## config.mk

```make
export PLATFORM = ihp-sg13g2
export DESIGN_NAME = pipe_adc_scan_ctrl_flat
export DESIGN_NICKNAME = d
export VERILOG_FILES = /design/src/rtl/pipe_adc_scan_if.sv /design/src/rtl/pipe_adc_scan_ctrl.sv /design/src/flat_wrapper.sv
export SDC_FILE = /design/constraint.sdc
export NUM_CORES = 1
export LEC_CHECK = 0
export BUFFER_PORTS_ARGS = -buffer_cell sg13g2_buf_2
export CAP_MARGIN = 20
export CELL_PAD_IN_SITES_DETAIL_PLACEMENT = 1
export CELL_PAD_IN_SITES_GLOBAL_PLACEMENT = 1
export CORE_MARGIN = 25
export CORE_UTILIZATION = 44
export CTS_CLUSTER_DIAMETER = 50
export DETAILED_ROUTE_END_ITERATION = 10
export GPL_ROUTABILITY_DRIVEN = 0
export PLACE_DENSITY_LB_ADDON = 0.12
export SETUP_SLACK_MARGIN = 0.4
export SYNTH_ARGS = -nofsm -noshare
export SYNTH_HDL_FRONTEND = slang
export SYNTH_SLANG_ARGS = --single-unit
export TNS_END_PERCENT = 20
```

## constraint.sdc

```tcl
create_clock -name i_clk -period 1.4 [get_ports i_clk]
set_input_delay 0.28 -clock i_clk [delete_from_list [all_inputs] [get_ports i_clk]]
set_output_delay 0.28 -clock i_clk [all_outputs]
set_load 0.005 [all_outputs]
```

## src/rtl/pipe_adc_scan_if.sv

```systemverilog
// ADC handshake bundle between the scan controller (master) and the
// external converter (slave).
interface pipe_adc_scan_if #(
    parameter int CH_W = 2
);
    logic            adc_start;
    logic [CH_W-1:0] adc_ch;
    logic            adc_done;
    logic [7:0]      adc_data;

    modport master (
        output adc_start,
        output adc_ch,
        input  adc_done,
        input  adc_data
    );

    modport slave (
        input  adc_start,
        input  adc_ch,
        output adc_done,
        output adc_data
    );
endinterface

```

## src/rtl/pipe_adc_scan_ctrl.sv

```systemverilog
// Round-robin ADC scan scheduler for NUM_CH pipe temperature sensors.
// Each captured sample classifies its channel as NORMAL / ALARM / SHUTDOWN and
// drives per-channel alarm flags plus a global shutdown.
// Optional macro PIPE_SCAN_DEBOUNCE_EN: a channel only changes class after two
// consecutive samples agree on the new class (timeout samples act at once).
//
// state   | meaning
// IDLE    | scanning stopped, channel index retained
// START   | one-cycle adc_start, timeout counter cleared
// WAIT    | waiting for adc_done or timeout
// CAPTURE | sample_valid pulse, channel class updated
// NEXT    | advance channel, resume or stop on scan_en
module pipe_adc_scan_ctrl #(
    parameter int NUM_CH   = 4,
    parameter int CH_W     = 2,
    parameter int ALARM_TH = 192,
    parameter int TIMEOUT  = 15
) (
    input  logic                 i_clk,
    input  logic                 i_reset,
    input  logic                 i_scan_en,
    pipe_adc_scan_if.master      adc_if,
    output logic                 o_sample_valid,
    output logic [CH_W-1:0]      o_sample_ch,
    output logic [7:0]           o_sample_data,
    output logic [NUM_CH-1:0]    o_alarm,
    output logic                 o_shutdown,
    output logic                 o_adc_fault
);

    typedef enum logic [2:0] {
        ST_IDLE,
        ST_START,
        ST_WAIT,
        ST_CAPTURE,
        ST_NEXT
    } state_t;

    typedef enum logic [1:0] {
        CLS_NORMAL = 2'd0,
        CLS_ALARM  = 2'd1,
        CLS_SHUT   = 2'd2
    } cls_t;

    localparam logic [7:0]      LP_ALARM_TH = 8'(ALARM_TH);
    // The last WAIT cycle is the one in which the counter still reads TIMEOUT-1.
    localparam logic [3:0]      LP_TO_LAST  = 4'(TIMEOUT - 1);
    localparam logic [CH_W-1:0] LP_CH_LAST  = CH_W'(NUM_CH - 1);

    state_t          r_state;
    logic [CH_W-1:0] r_ch;
    logic [3:0]      r_cnt;
    logic            r_adc_start;
    cls_t            r_cls [NUM_CH];
    cls_t            w_cls_next [NUM_CH];
    cls_t            w_new_cls;
    logic [NUM_CH-1:0] w_alarm_next;
    logic            w_shut_next;

`ifdef PIPE_SCAN_DEBOUNCE_EN
    logic            r_is_to;
    cls_t            r_pend [NUM_CH];
    cls_t            w_pend_next [NUM_CH];
`endif

    assign adc_if.adc_start = r_adc_start;
    assign adc_if.adc_ch    = r_ch;

    // Scan sequencer: conversion handshake, timeout and sample capture.
    always_ff @(posedge i_clk) begin
        if (i_reset) begin
            r_state        <= ST_IDLE;
            r_ch           <= '0;
            r_cnt          <= '0;
            r_adc_start    <= 1'b0;
            o_sample_valid <= 1'b0;
            o_sample_ch    <= '0;
            o_sample_data  <= '0;
            o_adc_fault    <= 1'b0;
`ifdef PIPE_SCAN_DEBOUNCE_EN
            r_is_to        <= 1'b0;
`endif
        end else begin
            r_adc_start    <= 1'b0;
            o_sample_valid <= 1'b0;
            case (r_state)
                ST_IDLE: begin
                    if (i_scan_en) begin
                        r_state     <= ST_START;
                        r_adc_start <= 1'b1;
                    end
                end
                ST_START: begin
                    r_cnt   <= '0;
                    r_state <= ST_WAIT;
                end
                ST_WAIT: begin
                    if (adc_if.adc_done) begin
                        o_sample_valid <= 1'b1;
                        o_sample_ch    <= r_ch;
                        o_sample_data  <= adc_if.adc_data;
                        r_state        <= ST_CAPTURE;
`ifdef PIPE_SCAN_DEBOUNCE_EN
                        r_is_to        <= 1'b0;
`endif
                    end else if (r_cnt == LP_TO_LAST) begin
                        r_cnt          <= r_cnt + 4'd1;
                        o_sample_valid <= 1'b1;
                        o_sample_ch    <= r_ch;
                        o_sample_data  <= 8'hFF;
                        o_adc_fault    <= 1'b1;
                        r_state        <= ST_CAPTURE;
`ifdef PIPE_SCAN_DEBOUNCE_EN
                        r_is_to        <= 1'b1;
`endif
                    end else begin
                        r_cnt <= r_cnt + 4'd1;
                    end
                end
                ST_CAPTURE: begin
                    r_state <= ST_NEXT;
                end
                ST_NEXT: begin
                    r_ch <= (r_ch == LP_CH_LAST) ? '0 : r_ch + CH_W'(1);
                    if (i_scan_en) begin
                        r_state     <= ST_START;
                        r_adc_start <= 1'b1;
                    end else begin
                        r_state <= ST_IDLE;
                    end
                end
                default: begin
                    r_state <= ST_IDLE;
                end
            endcase
        end
    end

    // Next channel classes; only the captured channel can change, and only in CAPTURE.
    always_comb begin
        if (o_sample_data == 8'hFF) begin
            w_new_cls = CLS_SHUT;
        end else if (o_sample_data >= LP_ALARM_TH) begin
            w_new_cls = CLS_ALARM;
        end else begin
            w_new_cls = CLS_NORMAL;
        end
        for (int i = 0; i < NUM_CH; i++) begin
            w_cls_next[i] = r_cls[i];
`ifdef PIPE_SCAN_DEBOUNCE_EN
            w_pend_next[i] = r_pend[i];
`endif
        end
        if (r_state == ST_CAPTURE) begin
`ifdef PIPE_SCAN_DEBOUNCE_EN
            w_pend_next[r_ch] = w_new_cls;
            if (r_is_to) begin
                w_cls_next[r_ch] = CLS_SHUT;
            end else if (r_pend[r_ch] == w_new_cls) begin
                w_cls_next[r_ch] = w_new_cls;
            end
`else
            w_cls_next[r_ch] = w_new_cls;
`endif
        end
        w_shut_next = 1'b0;
        for (int i = 0; i < NUM_CH; i++) begin
            w_alarm_next[i] = (w_cls_next[i] == CLS_ALARM);
            w_shut_next     = w_shut_next | (w_cls_next[i] == CLS_SHUT);
        end
    end

    // Channel class storage and registered protection outputs.
    always_ff @(posedge i_clk) begin
        if (i_reset) begin
            for (int i = 0; i < NUM_CH; i++) begin
                r_cls[i] <= CLS_NORMAL;
`ifdef PIPE_SCAN_DEBOUNCE_EN
                r_pend[i] <= CLS_NORMAL;
`endif
            end
            o_alarm    <= '0;
            o_shutdown <= 1'b0;
        end else begin
            for (int i = 0; i < NUM_CH; i++) begin
                r_cls[i] <= w_cls_next[i];
`ifdef PIPE_SCAN_DEBOUNCE_EN
                r_pend[i] <= w_pend_next[i];
`endif
            end
            o_alarm    <= w_alarm_next;
            o_shutdown <= w_shut_next;
        end
    end

endmodule

```

## src/flat_wrapper.sv

```systemverilog
// flat-port wrapper written by rule: the top's interface ports become plain ports
module pipe_adc_scan_ctrl_flat 
#(
    parameter int NUM_CH   = 4,
    parameter int CH_W     = 2,
    parameter int ALARM_TH = 192,
    parameter int TIMEOUT  = 15
)
  (i_clk, i_reset, i_scan_en, o_sample_valid, o_sample_ch, o_sample_data, o_alarm, o_shutdown, o_adc_fault, adc_if_adc_start, adc_if_adc_ch, adc_if_adc_done, adc_if_adc_data);
  pipe_adc_scan_if #(.CH_W(CH_W)) adc_if_i ();
  input  logic i_clk;
  input  logic i_reset;
  input  logic i_scan_en;
  output logic o_sample_valid;
  output logic [CH_W-1:0] o_sample_ch;
  output logic [7:0] o_sample_data;
  output logic [NUM_CH-1:0] o_alarm;
  output logic o_shutdown;
  output logic o_adc_fault;
  output wire logic [$bits(adc_if_i.adc_start)-1:0] adc_if_adc_start;
  output wire logic [$bits(adc_if_i.adc_ch)-1:0] adc_if_adc_ch;
  input wire logic [$bits(adc_if_i.adc_done)-1:0] adc_if_adc_done;
  input wire logic [$bits(adc_if_i.adc_data)-1:0] adc_if_adc_data;
  assign adc_if_adc_start = adc_if_i.adc_start;
  assign adc_if_adc_ch = adc_if_i.adc_ch;
  assign adc_if_i.adc_done = adc_if_adc_done;
  assign adc_if_i.adc_data = adc_if_adc_data;
  pipe_adc_scan_ctrl #(.NUM_CH(NUM_CH), .CH_W(CH_W), .ALARM_TH(ALARM_TH), .TIMEOUT(TIMEOUT)) u_core (.i_clk(i_clk), .i_reset(i_reset), .i_scan_en(i_scan_en), .adc_if(adc_if_i), .o_sample_valid(o_sample_valid), .o_sample_ch(o_sample_ch), .o_sample_data(o_sample_data), .o_alarm(o_alarm), .o_shutdown(o_shutdown), .o_adc_fault(o_adc_fault));
endmodule
```

# Word-level counts from Yosys, hierarchy flattened
# Memories as Yosys holds them, arrays and structs flattened.
# Index checks and enable logic that the tools add are counted.
# Widths: inputs -> output; s select.
[classes]
add_sub_neg = 2
multipliers = 0
div_mod_pow = 0
order_cmp = 3
eq_ne = 18
shift = 0
n_mux = 28
n_bitwise = 11
reduce_logical = 11
[ops]
columns = ["cell", "n"]
rows = [
  ["$mux 8", 3],
  ["$mux 2", 9],
  ["$pmux 3 s5", 1],
  ["$eq 2x2->1 const B", 5],
  ["$mux 3", 3],
  ["$bwmux 8", 1],
  ["$eq 2x1->1 const B", 4],
  ["$eq 8x8->1 const B", 1],
  ["$ge 8x8->1 const B", 1],
  ["$mux 1", 8],
  ["$pmux 4 s2", 1],
  ["$or 1x1->1", 7],
  ["$eq 3x2->1 const B", 2],
  ["$reduce_and 2->1", 3],
  ["$reduce_or 2->1", 3],
  ["$add 4x1->4 const B", 1],
  ["$demux 2 s2", 1],
  ["$eq 4x4->1 const B", 1],
  ["$mux 4", 1],
  ["$ne 2x2->1 const B", 2],
  ["$reduce_bool 2->1", 2],
  ["$eq 3x1->1 const B", 1],
  ["$eq 3x3->1 const B", 1],
  ["$ge 3x3->1 const B", 1],
  ["8 further kinds", 10],
]
[word_totals]
register_bits = 27
latchBits = 0
ram_bits = 8
romBits = 0
output_inout_bits = 20
wordCells = 84
mem_count = 1
[memory_table]
columns = ["name", "depth", "width", "rd", "rd_clocked_by_memory_dff", "write_ports", "line_no", "text"]
rows = [
  ["u_core.r_cls", 4, 2, 4, 0, 4, "pipe_adc_scan_ctrl.sv:54", "cls_t r_cls [NUM_CH];"],
]

# Depth between registers and ports, before layout
# Gate-level depths: netlist of run 1.
[depth]
ltp_word = 11
ltp_mapped = 6
ltp_nobuf = 5

# Worst setup path after synthesis of run 1
# No wires, ideal clock.
[synth_timing]
path_type = "reg-to-reg"
start = "register u_core.r_state[1]"
end = "register u_core.o_sample_data[0]"
setup_time_ps = 138
arrival_time_ps = 840
required_time_ps = 1262
slack_ps = 422
path_stages_with_launch = 6
path_buffers = 1
synth_period_minus_slack_ps = 978
path_cell_list = "dfrbpq_1 > nor2b_2 > nor2b_2 > o21ai_1 > buf_4 > a221oi_1"
[synth_between]
elab_chain_cells = 2
[synth_lines]
columns = ["element", "line_no", "text"]
rows = [
  ["start: declaration", "pipe_adc_scan_ctrl.sv:50", "state_t r_state;"],
  ["start signal: assignment", "pipe_adc_scan_ctrl.sv:72", "r_state <= ST_IDLE;"],
  ["start signal: assignment", "pipe_adc_scan_ctrl.sv:89", "r_state <= ST_START;"],
  ["start signal: assignment", "pipe_adc_scan_ctrl.sv:95", "r_state <= ST_WAIT;"],
  ["$eq 3x2->1", "pipe_adc_scan_ctrl.sv:86", "case (r_state)"],
  ["$reduce_and 2->1 (no source line)", "n/a", ""],
  ["end signal: assignment", "pipe_adc_scan_ctrl.sv:101", "o_sample_data <= adc_if.adc_data;"],
  ["end: declaration", "pipe_adc_scan_ctrl.sv:25", "output logic [7:0] o_sample_data,"],
]
# Every way passes these cells.
# A chain may end at the register's enable or synchronous reset.

# Worst setup path in the final report of run 1
[layout_timing]
start = "register u_core.r_state[1]"
end = "register u_core.o_alarm[2]"
[layout_between]
elab_chain_cells = 3
[layout_lines]
columns = ["element", "line_no", "text"]
rows = [
  ["$eq 3x2->1", "pipe_adc_scan_ctrl.sv:154", "if (r_state == ST_CAPTURE) begin"],
  ["$mux 8", "pipe_adc_scan_ctrl.sv:154", ""],
  ["$eq 2x1->1", "pipe_adc_scan_ctrl.sv:168", "w_alarm_next[i] = (w_cls_next[i] == CLS_ALARM);"],
  ["end signal: assignment", "pipe_adc_scan_ctrl.sv:191", "o_alarm <= w_alarm_next;"],
  ["end: declaration", "pipe_adc_scan_ctrl.sv:26", "output logic [NUM_CH-1:0] o_alarm,"],
]
# Every way passes these cells.

==> results.sh, run 1 <==
export IMPL_status="completed"
export IMPL_grt_pass1_wl_mm=10.0
export IMPL_syn_cell_area_sq_um=3050
export IMPL_metal2Wirelength_mm=3.73
export IMPL_numCtsBuffers=9
export IMPL_drive_gt1_share_pct=23.3
export IMPL_tightest_slew_ps=226
export IMPL_crit_path_cell_trace="nor2b_2 > buf_2 > nand3_1 > buf_1 > o21ai_1 > or2_1 > a21oi_2"
export IMPL_die_h_microns=133
export IMPL_vias=1470
export IMPL_dp_hpwl_mm=4.73
export IMPL_worstSetupEndpointType="flip-flop"
export IMPL_period_minus_slack_ps=1090
export IMPL_slowest_stage="dfrbpq_2"
export IMPL_critPathMaxStageDelay_ps=200
export IMPL_clock_fmax_mhz=921
export IMPL_path_buf_inv=2
export IMPL_cts_htree_levels=3
export IMPL_drt_wl_total_mm=6.37
export IMPL_power_density_nw_per_um2=546
export IMPL_synth_flop_cell="dfrbpq_1"
export IMPL_finalPower_uw=2140
export IMPL_grt_overflow=0
export IMPL_dp_cells=247
export IMPL_core_sq_um=6550
export IMPL_ys_warn_count=1
export IMPL_post_route_util_pct=59.7
export IMPL_slew_headroom_pct=91.0
export IMPL_fp_dieW_microns=133
export IMPL_ys_types=31
export IMPL_std_cell_rows=21
export IMPL_antenna_found_initial=0
export IMPL_cts_max_path_buffers=2
export IMPL_wl_metal3_mm=2.56
export IMPL_drtIter0Drc=63
export IMPL_die_area_sq_um=17700
export IMPL_avgRoutedWirePerCell_microns=22.8
export IMPL_critical_path_class="flip-flop to flip-flop"
export IMPL_wl_metal4_microns=86
export IMPL_fin_cells=279
export IMPL_holdBufCountCts=0
export IMPL_drtPass1Iterations=4
export IMPL_vias_per_cell=5.27
export IMPL_setup_tns_ps=0
export IMPL_syn_avg_cell_area_sq_um=16.9
export IMPL_grt_max_degree=9
export IMPL_cts_tree="built"
export IMPL_drc=0
export IMPL_grt_pass1_vias=1575
export IMPL_rsz0062_at_grt="yes"
export IMPL_fin_nets=288
export IMPL_syn_to_final_growth_pct=28.5
export IMPL_power_leakage_uw=0.149
export IMPL_taps=0
export IMPL_antenna_cells=0
export IMPL_postRouteAntennaNets=0
export IMPL_peakVddDrop_mv=2.64
export IMPL_initial_core_util_pct=46.5
export IMPL_hold_viol_final=0
export IMPL_cp_arrival_ps=1200
export IMPL_insertion_delay_ps=230
export IMPL_drv_fanout=0
export IMPL_cp_max_fo=3
export IMPL_port_buffers=31
export IMPL_synth_seq_area_share_pct=56.3
export IMPL_worstPathRequired_ps=1510
export IMPL_slew_violations=0
export IMPL_cpLargestDelayFamily="simple AND/OR/NAND/NOR gates"
export IMPL_finClkSkew_ps=3.27
export IMPL_synthCells=180
export IMPL_setup_viol=0
export IMPL_cts_clk_slew_worst_paths_ps=40
export IMPL_cts_root_buf="buf_4"
export IMPL_pin_count=32
export IMPL_grt_usage_pct=5.16
export IMPL_period_share_pct=77.6
export IMPL_startpoint_type="flip-flop"
export IMPL_hold_class="primary input to flip-flop"
export IMPL_cts_num_sinks=35
export IMPL_drv_cap=0
export IMPL_ys_ff_latch=35
-- logic make-up (layout without fill, tap and decap cells) --
logic type	after synthesis	count (layout)	synth area share, %
simple gates	72	72	21.4
compound gates	35	35	11.9
flops	35	35	56.3
buf+inv	31	96	6.85
xor+xnor	3	3	1.43
mux	3	3	1.91
other cells	1	35	0.238
-- power by group --
part / total (uW) / switching [uW] / internal [uW]
Combinational: 208 / 110 / 97.5
Sequential: 1430 / 23.4 / 1410
Clock: 497 / 251 / 246
Total: 2140 / 384 / 1750
-- per-layer routing --
layer | vias to the layer above | part of all wire [%] | track usage, %
Metal5 | - | 0 | 0
Metal4 | 0 | 1.3 | 0
Metal3 | 16 | 40 | 7.28
Metal2 | 668 | 58 | 14.1
Metal1 | 786 | - | -
-- final timing paths --
path                           start                       to  slack [ps]  cells past startpoint
setup / recovery   u_core.r_state[1]        u_core.o_alarm[2]         310                      7
hold / removal    adc_if_adc_data[4]  u_core.o_sample_data[4]         230                      3
setup reg to reg   u_core.r_state[1]        u_core.o_alarm[2]         310                      7
hold reg to reg   u_core.o_adc_fault       u_core.o_adc_fault         290                      2
-- state kept, by name (all words and copies together) (netlist names) --
signal / cells
u_core.o_alarm: 4
u_core.adc_if.adc_ch: 2
u_core.r_cls: 8
u_core.o_sample_ch: 2
u_core.o_sample_valid: 1
u_core.o_shutdown: 1
u_core.adc_if.adc_start: 1
u_core.r_cnt: 4
u_core.o_sample_data: 8
u_core.o_adc_fault: 1
u_core.r_state: 3
-- Yosys cell counts (3+ instances only) --
master | number | area [sq um]
nand2b_1 | 11 | 99.8
nor3_1 | 7 | 63.5
inv_1 | 23 | 125
nand2_1 | 12 | 87.1
and2_1 | 3 | 27.2
nand4_1 | 3 | 32.7
buf_1 | 5 | 36.3
a221oi_1 | 8 | 116
dfrbpq_1 | 35 | 1710
or2_1 | 3 | 27.2
a21oi_1 | 18 | 163
nor2_1 | 16 | 116
o21ai_1 | 8 | 72.6
nor2b_1 | 4 | 36.3
-- tightest hold or removal path: stages --
cell	delay [ps]
buf_2	60
inv_1	30
a221oi_1	60
-- through the flow --
step | instance area [sq um] | hold WS [ps] | setup slack (ps)
6_report | 3920 | 234 | 314
5_1_grt | 3920 | 216 | 212
4_1_cts | 3850 | 225 | 376
3_5_place_dp | 3560 | 288 | 109
3_3_place_gp | 3560 | 287 | 204
2_1_floorplan | 3290 | 269 | 422
-- timing repair --
action,CTS,global route
setup endpoints to repair,28,27
pin swaps,6,8
setup buffers,13,5
hold endpoints to repair,0,0
gates resized for setup,6,9
-- placed cells by master, fill, tap and decap left out, drive strengths merged --
master / instances
nor2b: 6
xor2: 1
nor3: 9
tiehi: 35
or2: 4
xnor2: 2
nand3b: 2
a21oi: 18
nor4: 2
and4: 1
nor2: 16
nand2: 12
dfrbpq: 35
a221oi: 8
nand3: 2
mux2: 3
inv: 28
nand4: 3
buf: 68
nand2b: 11
o21ai: 8
and2: 3
and3: 1
a22oi: 1
-- cell type report --
type,instances,area (sq um)
Sequential cell,35,1720
Inverter,23,125
Clock inverter,5,27.2
Multi-Input combinational cell,113,1150
Timing Repair Buffer,59,508
Clock buffer,9,131
Fill cell,467,2640
Tie cell,35,254
No activity file was read; power rests on OpenSTA's default activity.
==> run 2: changes to the inputs <==
Settings changed: ABC_AREA set to 1, CORE_UTILIZATION 44 to 43.
Clock period 1.4 ns to 1 ns, I/O delays scaled along.
==> results.sh, run 2 <==
export IMPL_drtIter0Drc=56
export IMPL_port_buffers=31
export IMPL_worstPathRequired_ps=1110
export IMPL_drv_fanout=0
export IMPL_finalPower_uw=3020
export IMPL_crit_path_cell_trace="inv_8 > nand3_1 > buf_4 > nor2_2 > nand2_1 > o21ai_1 > nor2_1 > nor2_1 > a21oi_1"
export IMPL_ys_warn_count=1
export IMPL_reg_largest_list="u_core.o_sample_data (8), u_core.r_cls (8)"
export IMPL_synth_flop_cell="dfrbpq_1"
export IMPL_comb_power_share_pct=10.3
export IMPL_status="completed"
export IMPL_yosys_area_top_type="dfrbpq_1"
export IMPL_cts_root_buf="buf_4"
export IMPL_core_sq_um=6480
export IMPL_setup_viol=0
export IMPL_rsz0062_at_grt="yes"
export IMPL_vias=1396
export IMPL_pwr_share_clk_pct=23.1
export IMPL_intPower_uw=2480
export IMPL_final_common_cell="tiehi"
export IMPL_initial_core_util_pct=44.7
export IMPL_drtPass1Iterations=4
export IMPL_tightest_slew_ps=168
export IMPL_grt_max_degree=9
export IMPL_placed_area_sq_um=3610
export IMPL_power_density_nw_per_um2=734
export IMPL_cts_clk_slew_worst_paths_ps=40
export IMPL_startpoint_type="flip-flop"
export IMPL_syn_to_final_growth_pct=42.3
export IMPL_grt_usage_pct=5.01
export IMPL_slew_headroom_pct=93.3
export IMPL_period_share_pct=98.8
export IMPL_worst_hold_slack_ps=145
export IMPL_dp_hpwl_mm=4.51
export IMPL_synthDominantCellAreaShare_pct=59.2
export IMPL_wl_metal4_microns=87
export IMPL_wl_metal3_mm=2.59
export IMPL_die_area_sq_um=17400
export IMPL_drt_wl_total_mm=6.06
export IMPL_cts_htree_levels=3
export IMPL_drc=0
export IMPL_grt_overflow=0
export IMPL_syn_avg_cell_area_sq_um=15.9
export IMPL_die_h_microns=132
export IMPL_syn_cell_area_sq_um=2900
export IMPL_holdBufCountCts=0
export IMPL_cts_tree="built"
export IMPL_fp_dieW_microns=132
export IMPL_synth_most_common_cell="nand2_1"
export IMPL_peakVddDrop_mv=6.16
export IMPL_p_seq_share_pct=66.7
export IMPL_taps=0
export IMPL_hold_class="primary input to flip-flop"
export IMPL_seq_area_sq_um=1740
export IMPL_critical_path_class="flip-flop to flip-flop"
export IMPL_synthCells=182
export IMPL_post_route_util_pct=63.6
export IMPL_clock_fmax_mhz=1010
export IMPL_synth_seq_area_share_pct=59.2
export IMPL_vias_per_cell=4.73
export IMPL_grt_pass1_vias=1554
export IMPL_routed_top_layer="Metal4"
export IMPL_power_leakage_uw=0.137
export IMPL_synthTopCellsByCount="nand2_1 (38), dfrbpq_1 (35), nor2_1 (24), a21oi_1 (21), o21ai_1 (20)"
export IMPL_postRouteAntennaNets=0
export IMPL_worstSetupEndpointType="flip-flop"
export IMPL_finClkSkew_ps=7.21
export IMPL_insertion_delay_ps=230
export IMPL_ys_ff_latch=35
export IMPL_antenna_cells=0
export IMPL_fillers=454
export IMPL_grt_pass1_wl_mm=9.52
export IMPL_layout_common_cells="tiehi (35), buf_2 (33), buf_1 (27)"
export IMPL_critPathMaxStageDelay_ps=220
export IMPL_hold_viol_final=0
export IMPL_avgRoutedWirePerCell_microns=20.5
export IMPL_yosys_top_cells_area="dfrbpq_1 (59%), nand2_1 (9.5%), a21oi_1 (6.6%), o21ai_1 (6.3%), nor2_1 (6.0%)"
export IMPL_cp_arrival_ps=1100
export IMPL_drive_gt1_share_pct=34.9
export IMPL_slowest_stage="dfrbpq_2"
export IMPL_metal2Wirelength_mm=3.38
export IMPL_period_minus_slack_ps=988
export IMPL_pin_count=32
export IMPL_critPathMostFrequentCell="nor2_1"
export IMPL_finish_instance_area_sq_um=4120
export IMPL_fin_ws_ps=11.6
export IMPL_place_ws_ps=-50.8
export IMPL_drv_cap=0
export IMPL_cp_max_fo=5
export IMPL_std_cell_rows=21
export IMPL_multi_input_area_sq_um=1190
export IMPL_cts_num_sinks=35
export IMPL_cts_max_path_buffers=2
export IMPL_p_sw_uw=544
export IMPL_ys_types=17
export IMPL_fin_nets=303
export IMPL_slew_violations=0
export IMPL_numCtsBuffers=9
export IMPL_swShare_pct=18.0
export IMPL_antenna_found_initial=0
-- run 2: changes by cell type after synthesis, sizes merged, moves of 6 or more --
cell | before | now
o21ai | 8 | 20
nor2 | 16 | 26
nand2b | 11 | 1
nand2 | 12 | 38
inv | 23 | 16
a221oi | 8 | 0
nor2b | 6 | 0
-- run 2: layout make-up --
class | instances | area share [%]
clock inverter | 5 | 0.660
timing repair buffer | 67 | 16.2
clock buffer | 10 | 3.35
tie | 35 | 6.16
multi-input combinational | 127 | 28.8
inverter | 16 | 2.60
sequential | 35 | 42.3
-- run 2: final timing paths --
kind | from | end | slack (ps) | depth (start not counted)
worst min register to register | u_core.r_cnt[3] | u_core.r_cnt[3] | 270 | 1
worst max register to register | u_core.r_state[2] | u_core.o_shutdown | 10 | 9
worst min-delay path | i_scan_en | u_core.adc_if.adc_start | 140 | 3
worst max-delay path | u_core.r_state[2] | u_core.o_shutdown | 10 | 9
-- run 2: cells by family after synthesis --
| family | share of synthesized area (%) |
|---|---|
| AO/OA/AOI/OAI | 13.2 |
| buffers and inverters | 4.26 |
| flip-flops | 59.2 |
| other | 0.250 |
| AND/OR/NAND/NOR | 23.1 |
-- run 2: what timing repair did --
action                     CTS  global route
setup buffers               12             3
gates resized for setup     24            29
setup endpoints to repair   54            55
pin swaps                   13            15
-- run 2: through the flow --
| step | instances | setup TNS [ps] |
|---|---|---|
| 6_report | 295 | 0 |
| 5_1_grt | 295 | -483 |
| 4_1_cts | 292 | 0 |
| 3_5_place_dp | 265 | -50.8 |
| 3_3_place_gp | 265 | 0 |
| 2_1_floorplan | 216 | 0 |
-- run 2: worst max-delay path: cells and delay by family, from the launching register on --
family	cells	cell delay, ps
buffers and inverters	2	140
AND/OR/NAND/NOR	5	390
AO/OA/AOI/OAI	2	130
flip-flops	1	220
-- run 2: power groups by stage --
| stage | logic, uW | clock network (uW) | registers [uW] |
|---|---|---|---|
| 2_1_floorplan | 133 | 0 | 2020 |
| 3_3_place_gp | 229 | 0 | 2020 |
| 3_5_place_dp | 234 | 0 | 2030 |
| 4_1_cts | 272 | 714 | 2010 |
| 5_1_grt | 350 | 791 | 2020 |
| 6_report | 311 | 698 | 2020 |
-- run 2: metal layers --
metal	vias up	track usage, %
Metal5	-	0
Metal3	14	7.76
Metal1	808	-
Metal4	0	0
Metal2	574	12.9
==> run 3: changes to the inputs <==
Settings changed: CORE_UTILIZATION 43 to 30, CTS_BUF_LIST set to sg13g2_buf_4.
==> results.sh, run 3 (synthesis gave the netlist of run 2 again) <==
export IMPL_cts_root_buf="buf_4"
export IMPL_drtIter0Drc=33
export IMPL_fillers=672
export IMPL_swShare_pct=18.2
export IMPL_grt_pass1_vias=1570
export IMPL_antenna_found_initial=0
export IMPL_grt_max_degree=9
export IMPL_drv_cap=0
export IMPL_startpoint_type="flip-flop"
export IMPL_slew_headroom_pct=93.1
export IMPL_period_minus_slack_ps=956
export IMPL_slew_violations=0
export IMPL_syn_to_final_growth_pct=41.2
export IMPL_status="completed"
export IMPL_setup_viol=0
export IMPL_power_leakage_uw=0.308
export IMPL_power_density_nw_per_um2=737
export IMPL_std_cell_rows=25
export IMPL_slowest_stage="dfrbpq_2"
export IMPL_cts_clk_slew_worst_paths_ps=40
export IMPL_final_common_cell="buf_2"
export IMPL_worstPathRequired_ps=1110
export IMPL_die_area_sq_um=22000
export IMPL_fin_ws_ps=44.4
export IMPL_postRouteAntennaNets=0
export IMPL_clock_fmax_mhz=1050
export IMPL_die_h_microns=148
export IMPL_hold_viol_final=0
export IMPL_crit_path_cell_trace="inv_8 > nand3_1 > buf_4 > nor2_2 > nand2_1 > o21ai_1 > buf_2 > and2_1"
export IMPL_drt_wl_total_mm=6.11
export IMPL_numCtsBuffers=9
export IMPL_cp_max_fo=5
export IMPL_avgRoutedWirePerCell_microns=20.6
export IMPL_comb_power_share_pct=9.9
export IMPL_fp_dieW_microns=148
export IMPL_antenna_cells=0
export IMPL_critical_path_class="flip-flop to flip-flop"
export IMPL_drtPass1Iterations=4
export IMPL_finalPower_uw=3010
export IMPL_layout_common_cells="buf_2 (39), tiehi (35), buf_1 (24)"
export IMPL_rsz0062_at_grt="yes"
export IMPL_critPathMaxStageDelay_ps=220
export IMPL_reg_largest_list="u_core.o_sample_data (8), u_core.r_cls (8)"
export IMPL_port_buffers=31
export IMPL_grt_pass1_wl_mm=9.48
export IMPL_tightest_slew_ps=172
export IMPL_hold_class="primary input to flip-flop"
export IMPL_fin_nets=304
export IMPL_p_sw_uw=549
export IMPL_finClkSkew_ps=6.58
export IMPL_drive_gt1_share_pct=34.7
export IMPL_p_seq_share_pct=66.7
export IMPL_dp_hpwl_mm=4.61
export IMPL_grt_overflow=0
export IMPL_grt_usage_pct=4.02
export IMPL_initial_core_util_pct=31.5
export IMPL_intPower_uw=2460
export IMPL_taps=0
export IMPL_cts_htree_levels=3
export IMPL_vias_per_cell=4.75
export IMPL_insertion_delay_ps=230
export IMPL_pin_count=32
export IMPL_cp_arrival_ps=1060
export IMPL_pwr_share_clk_pct=23.5
export IMPL_cts_max_path_buffers=2
export IMPL_worstSetupEndpointType="flip-flop"
export IMPL_drv_fanout=0
export IMPL_cts_num_sinks=35
export IMPL_core_sq_um=9210
export IMPL_peakVddDrop_mv=15.0
export IMPL_drc=0
export IMPL_period_share_pct=95.6
export IMPL_vias=1410
export IMPL_place_ws_ps=-25.4
export IMPL_cts_tree="built"
==> run 3: final timing paths <==
| kind | startpoint | to | slack [ps] | depth (start not counted) |
|---|---|---|---|---|
| max | u_core.r_state[2] | u_core.o_alarm[1] | 40 | 8 |
| min | i_scan_en | u_core.adc_if.adc_start | 160 | 3 |
| max reg2reg | u_core.r_state[2] | u_core.o_alarm[1] | 40 | 8 |
| min reg2reg | u_core.r_cnt[3] | u_core.r_cnt[3] | 280 | 1 |
==> run 3: layout make-up <==
type	count	area [sq um]	area share [%]
tie	35	254	6.21
inverter	16	107	2.62
multi-input combinational	127	1190	29.0
sequential	35	1740	42.5
clock inverter	7	38.1	0.931
timing repair buffer	68	637	15.6
clock buffer	9	131	3.19
==> run 3: per-stage QoR <==
| step | area [sq um] | setup TNS [ps] | instances | utilization (%) | hold WS [ps] |
|---|---|---|---|---|---|
| 3_3_place_gp | 3630 | -11.7 | 264 | 39.4 | 265 |
| 4_1_cts | 3990 | 0 | 292 | 43.3 | 143 |
| 5_1_grt | 4090 | -84.2 | 297 | 44.4 | 137 |
| 2_1_floorplan | 3190 | 0 | 216 | - | 251 |
| 3_5_place_dp | 3630 | -33.5 | 264 | 39.4 | 265 |
| 6_report | 4090 | 0 | 297 | 44.4 | 155 |
==> run 3: what timing repair did <==
item	in CTS	in global routing
gates resized for setup	29	18
pin swaps	15	10
endpoints found under the setup margin	54	55
endpoints found under the hold margin	0	0
hold buffers	0	0
setup buffers	12	5
==> run 3: critical path, delay by kind of cell (launching register included) <==
family,cells,cell delay [ps]
flops,1,220
compound gates,1,70
buf+inv,3,250
simple gates,4,300
==> run 3: power by group through the flow <==
stage | sequential, uW | clock, uW | combinational, uW
after CTS | 2010 | 741 | 281
final | 2010 | 708 | 297
after global placement | 2020 | 0 | 239
after detailed placement | 2020 | 0 | 241
after global routing | 2010 | 812 | 335
after floorplan | 2020 | 0 | 133
==> run 3: routing by layer <==
metal	share of wire [%]	wire, microns	global-route usage [%]	vias to the layer above
Metal4	0.29	18	0	0
Metal5	0	0	0	-
Metal3	46	2810	6.97	6
Metal1	-	-	-	808
Metal2	54	3280	9.35	596
